--- src/rtl/iterative_alu.sv ---
// Multi-cycle ALU: single-cycle add/sub/compare/logic, bit-serial shifts and a
// shift-add unsigned multiply, launched through a start/busy/done handshake.
module iterative_alu #(
  parameter int unsigned WIDTH       = 16,
  parameter int unsigned SHAMT_WIDTH = $clog2(WIDTH)
) (
  input  logic             clock,
  input  logic             reset,
  input  logic             start,
  input  logic [3:0]       op,
  input  logic [WIDTH-1:0] a,
  input  logic [WIDTH-1:0] b,
  output logic             busy,
  output logic             done,
  output logic [WIDTH-1:0] result,
  output logic [WIDTH-1:0] result_high,
  output logic             carry,
  output logic             low,
  output logic             flag,
  output logic             zero,
  output logic             negative
);

  localparam int unsigned CW = SHAMT_WIDTH + 1;

  localparam logic [3:0] OP_ADD = 4'd0;
  localparam logic [3:0] OP_SUB = 4'd1;
  localparam logic [3:0] OP_CMP = 4'd2;
  localparam logic [3:0] OP_AND = 4'd3;
  localparam logic [3:0] OP_OR  = 4'd4;
  localparam logic [3:0] OP_XOR = 4'd5;
  localparam logic [3:0] OP_SHL = 4'd6;
  localparam logic [3:0] OP_SHR = 4'd7;
  localparam logic [3:0] OP_SRA = 4'd8;
  localparam logic [3:0] OP_MUL = 4'd9;

  typedef enum logic [1:0] {IDLE, SHIFT, MULT} state_e;

  state_e             state, state_n;
  logic [3:0]         op_q, op_n;
  logic [WIDTH-1:0]   work, work_n;
  logic [WIDTH-1:0]   mcand, mcand_n;
  logic [CW-1:0]      cnt, cnt_n;
  logic [2*WIDTH-1:0] prod, prod_n;

  logic               done_n, carry_n, low_n, flag_n, zero_n, negative_n;
  logic [WIDTH-1:0]   result_n, result_high_n;

  logic [WIDTH:0]     sum, diff, mul_sum;
  logic [WIDTH-1:0]   sh_val;
  logic               sh_out, is_shift;
  logic [2*WIDTH-1:0] mul_next;

  assign busy = (state != IDLE);

  always_comb begin
    state_n       = state;
    op_n          = op_q;
    work_n        = work;
    mcand_n       = mcand;
    cnt_n         = cnt;
    prod_n        = prod;
    done_n        = 1'b0;
    result_n      = result;
    result_high_n = result_high;
    carry_n       = carry;
    low_n         = low;
    flag_n        = flag;
    zero_n        = zero;
    negative_n    = negative;

    sum      = {1'b0, a} + {1'b0, b};
    diff     = {1'b0, a} - {1'b0, b};
    is_shift = (op == OP_SHL) || (op == OP_SHR) || (op == OP_SRA);

    // One step of the serial shifter on the latched value.
    sh_val = {1'b0, work[WIDTH-1:1]};
    sh_out = work[0];
    if (op_q == OP_SHL) begin
      sh_val = {work[WIDTH-2:0], 1'b0};
      sh_out = work[WIDTH-1];
    end else if (op_q == OP_SRA) begin
      sh_val = {work[WIDTH-1], work[WIDTH-1:1]};
    end

    // Shift-add: multiplier occupies the low half and is consumed LSB first.
    mul_sum  = {1'b0, prod[2*WIDTH-1:WIDTH]} + (prod[0] ? {1'b0, mcand} : '0);
    mul_next = {mul_sum, prod[WIDTH-1:1]};

    unique case (state)
      IDLE: begin
        if (start) begin
          op_n = op;
          if (is_shift && (a[SHAMT_WIDTH-1:0] != '0)) begin
            state_n = SHIFT;
            work_n  = b;
            cnt_n   = {1'b0, a[SHAMT_WIDTH-1:0]};
          end else if (op == OP_MUL) begin
            state_n = MULT;
            prod_n  = {{WIDTH{1'b0}}, b};
            mcand_n = a;
            cnt_n   = CW'(WIDTH);
          end else begin
            done_n        = 1'b1;
            result_n      = '0;
            result_high_n = '0;
            carry_n       = 1'b0;
            low_n         = 1'b0;
            flag_n        = 1'b0;
            zero_n        = 1'b0;
            negative_n    = 1'b0;
            case (op)
              OP_ADD: begin
                result_n = sum[WIDTH-1:0];
                carry_n  = sum[WIDTH];
                flag_n   = (a[WIDTH-1] == b[WIDTH-1]) && (sum[WIDTH-1] != a[WIDTH-1]);
                zero_n   = (sum[WIDTH-1:0] == '0);
              end
              OP_SUB: begin
                result_n = diff[WIDTH-1:0];
                carry_n  = diff[WIDTH];
                flag_n   = (a[WIDTH-1] != b[WIDTH-1]) && (diff[WIDTH-1] != a[WIDTH-1]);
                zero_n   = (diff[WIDTH-1:0] == '0);
              end
              OP_CMP: begin
                result_n   = diff[WIDTH-1:0];
                zero_n     = (a == b);
                low_n      = (a < b);
                negative_n = ($signed(a) < $signed(b));
              end
              OP_AND: begin
                result_n = a & b;
                zero_n   = ((a & b) == '0);
              end
              OP_OR: begin
                result_n = a | b;
                zero_n   = ((a | b) == '0);
              end
              OP_XOR: begin
                result_n = a ^ b;
                zero_n   = ((a ^ b) == '0);
              end
              OP_SHL, OP_SHR, OP_SRA: begin
                result_n = b;
                zero_n   = (b == '0);
              end
              default: ;
            endcase
          end
        end
      end

      SHIFT: begin
        work_n = sh_val;
        cnt_n  = cnt - CW'(1);
        if (cnt == CW'(1)) begin
          state_n       = IDLE;
          done_n        = 1'b1;
          result_n      = sh_val;
          result_high_n = '0;
          carry_n       = sh_out;
          low_n         = 1'b0;
          flag_n        = 1'b0;
          zero_n        = (sh_val == '0);
          negative_n    = 1'b0;
        end
      end

      MULT: begin
        prod_n = mul_next;
        cnt_n  = cnt - CW'(1);
        if (cnt == CW'(1)) begin
          state_n       = IDLE;
          done_n        = 1'b1;
          result_n      = mul_next[WIDTH-1:0];
          result_high_n = mul_next[2*WIDTH-1:WIDTH];
          carry_n       = 1'b0;
          low_n         = 1'b0;
          flag_n        = (mul_next[2*WIDTH-1:WIDTH] != '0);
          zero_n        = (mul_next == '0);
          negative_n    = 1'b0;
        end
      end

      default: state_n = IDLE;
    endcase
  end

  always_ff @(posedge clock or posedge reset) begin
    if (reset) begin
      state       <= IDLE;
      op_q        <= '0;
      work        <= '0;
      mcand       <= '0;
      cnt         <= '0;
      prod        <= '0;
      done        <= 1'b0;
      result      <= '0;
      result_high <= '0;
      carry       <= 1'b0;
      low         <= 1'b0;
      flag        <= 1'b0;
      zero        <= 1'b0;
      negative    <= 1'b0;
    end else begin
      state       <= state_n;
      op_q        <= op_n;
      work        <= work_n;
      mcand       <= mcand_n;
      cnt         <= cnt_n;
      prod        <= prod_n;
      done        <= done_n;
      result      <= result_n;
      result_high <= result_high_n;
      carry       <= carry_n;
      low         <= low_n;
      flag        <= flag_n;
      zero        <= zero_n;
      negative    <= negative_n;
    end
  end

endmodule

--- config.mk ---
export PLATFORM = ihp-sg13g2
export DESIGN_NAME = iterative_alu
export DESIGN_NICKNAME = d
export VERILOG_FILES = /design/src/rtl/iterative_alu.sv
export SDC_FILE = /design/constraint.sdc
export NUM_CORES = 1
export LEC_CHECK = 0
export ABC_AREA = 1
export BUFFER_PORTS_ARGS = -buffer_cell sg13g2_buf_4
export CORE_ASPECT_RATIO = 1.5
export CORE_MARGIN = 35
export CORE_UTILIZATION = 61
export DETAILED_ROUTE_END_ITERATION = 6
export PLACE_DENSITY = 0.9
export SLEW_MARGIN = 20
export SYNTH_ARGS = -nofsm -noshare
export SYNTH_HDL_FRONTEND = slang
export SYNTH_SLANG_ARGS = --single-unit
--- constraint.sdc ---
create_clock -name clock -period 3.8 [get_ports clock]
set_input_delay 0.76 -clock clock [delete_from_list [all_inputs] [get_ports clock]]
set_output_delay 0.76 -clock clock [all_outputs]
set_load 0.01 [all_outputs]
Word-level counts from Yosys, hierarchy flattened. Cells that the tools add are included.

Flip-flop bits (word level): 113. Output and inout bits: 39. Input port bits: 39. Logic and storage cells: 153.

Eq/ne operators: 28. Mux-type cells: 68. Order comparisons: 2. Reduce and logical (&&, ||, !) cells: 33. $add $sub $neg: 4. Bitwise operators: 4.

Operator list (count): 16-bit 2-to-1 mux (15); 16-bit zero test (7); 32-bit 2-to-1 mux (3); 16-bit one-hot mux with 3 select lines (2); 16-bit one-hot mux with 6 select lines (1); 32-bit one-hot mux with 2 select lines (1); 16-bit by 16-bit adder with 17-bit output (2); 32-bit zero test (1); 16-bit < comparator (2); 16-bit one-hot mux with 2 select lines (1); 1-bit 2-to-1 mux (27); 4-bit by 3-bit equality test with 1-bit output (second input constant) (5); 16-bit by 16-bit subtractor with 17-bit output (1); 16-bit AND (1); 16-bit equality test (1); 16-bit OR (1); 16-bit nonzero test (1); 16-bit bitwise XOR (1); 5-bit 2-to-1 mux (3); 2-bit inequality test (second input constant) (7); 4-bit equality test (second input constant) (3); 1-bit one-hot mux with 2 select lines (5); 5-bit one-hot mux with 2 select lines (1); 1-bit one-hot mux with 3 select lines (3); other kinds (28) (44).

Depth between registers and ports, before layout.
Depth in word-level cells: 8. Mapped depth: 26. Mapped depth without buffers: 25.

Worst setup path after synthesis. Ideal clock, no wire load.

Path kind: input to register. Start: in b[0]. End: reg zero. Data required time: 3.678 ns. Data arrival time: 2.370 ns. Path buffers: 1. Setup time: 0.122 ns. Cell stages on the path: 24. Setup slack: 1.309 ns. Cell sequence: buf_4 -> nand2_1 -> nand2_1 -> nand3_1 -> nand2_2 -> nand2_2 -> nand2_2 -> nand3_1 -> nand2_2 -> nand3_1 -> nand2_2 -> nand3_1 -> nand2_2 -> nand3_1 -> nand2_2 -> nand3_1 -> nand2_2 -> nand2_2 -> nand2_2 -> nand2_1 -> nand2_2 -> nand2_2 -> a21oi_2 -> a21oi_2.

Word-level cells in the longest chain between the ends: 7. Elaborated cells between the ends (all ways): 17. Those cells by class: add/sub (2); eq/ne (1); mux (5); bitwise (3); reduce/logical (6).

Ends and longest elaborated chain: start: declaration (line 12) `input logic [WIDTH-1:0] b,`; 16-bit by 16-bit subtractor with 17-bit output (tied with other cells) (line 73) `diff = {1'b0, a} - {1'b0, b};`; 16-bit zero test, on equally long branches; 1-bit one-hot mux with 7 select lines (*) (line 112) `case (op)`; 1-bit 2-to-1 mux (*) (line 98) `end else if (op == OP_MUL) begin`; 1-bit 2-to-1 mux (*) (line 94) `if (is_shift && (a[SHAMT_WIDTH-1:0] != '0)) begin`; 1-bit 2-to-1 mux (*) (line 92) `if (start) begin`; 1-bit one-hot mux with 3 select lines (*) (line 90) `unique case (state)`; end signal: assignment (line 218) `zero <= zero_n;`; end: declaration (line 20) `output logic zero,`.

Mark *: on every way between the ends. The rest lies on a longest branch, timed or not. The select of a mux whose other input is x is not followed. A chain may end at the register's enable or synchronous reset.

Final worst setup path.
Start: in a[1]. End: reg flag.

Word-level cells in the longest chain between the ends: 8. Elaborated cells between the ends (all ways): 15. Those cells by class: add/sub (2); eq/ne (3); mux (5); reduce/logical (5).

Ends and longest elaborated chain: start: declaration (line 11) `input logic [WIDTH-1:0] a,`; 16-bit by 16-bit subtractor with 17-bit output or 16-bit by 16-bit adder with 17-bit output (tied branches) (line 73, 72); 1-bit inequality test, on equally long branches (line 122, 116); 1-bit logical AND, on equally long branches (line 122, 116); 1-bit one-hot mux with 2 select lines (line 112); 1-bit 2-to-1 mux (line 98); 1-bit 2-to-1 mux (line 94); 1-bit 2-to-1 mux (line 92); 1-bit one-hot mux with 3 select lines (line 90); end signal: assignment (line 217) `flag <= flag_n;`; end: declaration (line 19) `output logic flag,`.

Several ways; a longest one is shown, not always the timed one. The select of a mux whose other input is x is not followed.

==> summary.md <==
| Metric | Value |
|---|---|
| Status | `finished with violations` |
| Failing checks | `max-fanout violations` |
| Max-fanout violation count | `1` |
| Beginning of the worst register-to-register path | `prod[0]` |
| Peak supply drop | `9.08 mV` |
| Total power | `6.43 mW` |
| Final slew viol count | `0` |
| Syn_nets | `~1300` |
| Sequential share of the synthesized area | `0.375` |
| CTS tree | `done` |
| Effective utilization at floorplan | `0.630` |
| DIE WIDTH | `around 200 um` |
| Rel. slew slack | `0.796` |
| Layout Nets | `1418` |
| Pin count of the biggest net entering global routing | `17` |
| Hold_buf cts | `0` |
| Global-route wire length before repair | `60800 um` |
| Initial antenna violation count | `0` |
| WP data arrival | `just under 3 ns` |
| Dpl cells | `approximately 1300` |
| Cell Rows | `49` |
| Vias in the first global route | `8584` |
| GPL Wtd Cong | `0.519` |
| Setup Skew | `0.0113 ns` |
| Mean number of vias per cell | `6.82` |
| Crit Path Class | `in -> reg` |
| Clock Latency Late Sink | `0.37 ns` |
| Area delta synth->final | `19.0%` |
| Synth Area per Inst | `12.0 um^2` |
| Worst Setup Start Kind | `input port` |
| Synth Register Bits | `between 100 and 150` |
| Commonest non-fill, non-tap cell in the layout | `nand2_1` |
| Reg clk slew, reported paths | `0.02 ns` |
| Fin crit period | `roughly 2.7 ns` |
| Ant. Diodes | `0` |
| Leak | `491 nW` |
| GRT Total Usage | `0.102` |
| R2r setup slk | `1.40 ns` |
| Layout cell share with drive strength beyond 1 | `0.108` |
| Number of top-level pins | `78` |
| H-tree Lvls | `5` |
| Worst setup EP type | `flop` |
| Tightest Pin Transition | `0.511 ns` |
| Post-DRT Antenna Nets | `0` |
| Core area | `23500 um^2` |
| Fmax | `about 380 MHz` |
| CP Max Fanout | `4` |
| GR Overflow Total | `0` |
| Post_cts resized | `0` |
| Post-CTS setup buffer count | `0` |
| RSZ-0062 raised after global routing | `no` |
| Pwr per Cell Area | `366 nW/um^2` |
| DP HPWL | `31300 um` |
| Drt drc | `0` |
| Max Buffers Root-to-Sink | `3` |
| Clock Tree Root | `buf_8` |
| Port bufs | `77` |
| Setup_tns | `0 ns` |
| Mapped cell area | `14800 um^2` |
| Final Hold Fails | `0` |
| Cells after synthesis | `1229` |
| Yosys warns | `1` |
| Min-Delay Endpoint | `result_high[15]` |
| DR pass1 iterations | `5` |
| Min-delay src | `result_high[15]` |
| Hold Crit Depth | `2` |
| Die Y | `261 um` |
| Tightest Hold Check Type | `reg -> reg` |
| Most frequent cells in the layout | `nand2_1, inv_1, o21ai_1` |
| Final-report setup violation count | `0` |
| Tcrit/Tclk final | `0.702` |
| Wirelength per Cell | `28.8 um` |
| Num tapcells | `0` |
| Worst slack, placed | `0.851 ns` |
| Max Cap Violations | `0` |
| Vias | `around 9500` |
| Die area | `around 50000 um^2` |
| Cts bufs inserted | `49` |
| R2r endpoint | `flag` |
| DR iter-0 viols | `about 1000` |
| CP required | `roughly 4 ns` |
| Worst setup margin | `1.13 ns` |
| R2R depth | `25` |
| Clk sinks | `~110` |
| DRT Wirelength | `40100 um` |
| Non-Filler Instances | `1392` |
| Distinct cell type count after synthesis | `32` |
cell type report:
cell class | instances | area (um^2)
multi-input cells | 893 | 7870
fillers | 1085 | 5890
flip-flops and latches | 113 | 5540
repair buffers | 152 | 1660
clock buffers | 49 | 1500
inverters | 170 | 929
clock inverters | 15 | 81.6
stage by stage:
stage                     area (um^2)   util  hold WS [ns]
after floorplan                 14800      -         0.268
after global placement          16000  0.682         0.280
after detailed placement        16000  0.682         0.285
after CTS                       17600  0.749         0.293
after global routing            17600  0.749         0.304
final                           17600  0.749         0.290
worst max-delay path by stage:
stage                     start          to  slack [ns]  cells past startpoint
after floorplan           reset       carry        0.89                      1
after global placement     a[1]  result[14]        0.92                     22
after detailed placement   a[1]  result[14]        0.85                     22
after CTS                  a[1]        flag        1.24                     26
after global routing       b[2]        flag        0.93                     22
final                      a[1]        flag        1.13                     26
critical path: stages:
cell and delay, ns:
buf_4 0.06, inv_1 0.11, nand2_2 0.10, nand2_1 0.11, nand2_2 0.09, nand2_1 0.05
nand2_1 0.09, nand2_1 0.08, nand2_1 0.09, nand2_1 0.07, nand3_1 0.10, nand2_1 0.06
nand2_1 0.08, nand2_1 0.06, nand3_1 0.11, nand2_1 0.08, nand3_1 0.13, nand2_1 0.08
nand3_1 0.11, nand2_1 0.09, nand2_1 0.08, nand2_1 0.05, nand2_1 0.05, nand2_1 0.05
a21oi_2 0.07, a21oi_2 0.08
cells by family after synthesis:
| kind of cell | count (synthesis) | synth area share |
|---|---|---|
| AO/OA/AOI/OAI | 275 | 0.180 |
| XOR/XNOR | 18 | 0.0177 |
| buffers and inverters | 223 | 0.0929 |
| flip-flops | 113 | 0.375 |
| AND/OR/NAND/NOR | 598 | 0.332 |
| multiplexers | 2 | 0.00246 |
power breakdown:
group	switching (mW)	internal, mW
Sequential	0.227	2.36
Combinational	1.30	0.778
Clock	0.509	1.26
Total	2.04	4.40
sequential cells by signal, indices dropped and copies added, names as in the netlist:
signal	flops
done	1
zero	1
result	16
mcand	16
work	16
negative	1
result_high	16
low	1
state	2
prod	32
carry	1
flag	1
cnt	5
op_q	4
synthesized netlist by cell type:
library cell | number | area [um^2]
a221oi_1 | 11 | 160
buf_8 | 3 | 70.8
or2_1 | 3 | 27.2
a21o_1 | 12 | 152
nor3_1 | 18 | 163
dfrbpq_1 | 113 | 5540
nand2_2 | 14 | 152
nor2_2 | 3 | 32.7
and3_1 | 11 | 140
and2_1 | 4 | 36.3
nand4_1 | 15 | 163
xor2_1 | 4 | 58.1
or3_1 | 1 | 12.7
a21oi_2 | 4 | 58.1
inv_2 | 2 | 14.5
xnor2_1 | 14 | 203
a21oi_1 | 58 | 526
buf_1 | 47 | 341
nor2_1 | 129 | 936
nand3_1 | 89 | 807
and4_1 | 1 | 14.5
buf_2 | 2 | 18.1
nand3b_1 | 7 | 88.9
nand2b_1 | 35 | 318
buf_4 | 1 | 14.5
mux2_1 | 2 | 36.3
nor2b_1 | 16 | 145
a22oi_1 | 22 | 239
nor4_1 | 13 | 142
nand2_1 | 239 | 1730
o21ai_1 | 168 | 1520
inv_1 | 168 | 914
per-layer routing:
metal / share of wire / wire [um] / track usage
Metal3: 0.37 / 14700 / 0.135
Metal2: 0.47 / 18700 / 0.267
Metal5: 0.0035 / 140 / 0
Metal4: 0.16 / 6500 / 0.0217
Power figures use the tool's default switching activity.
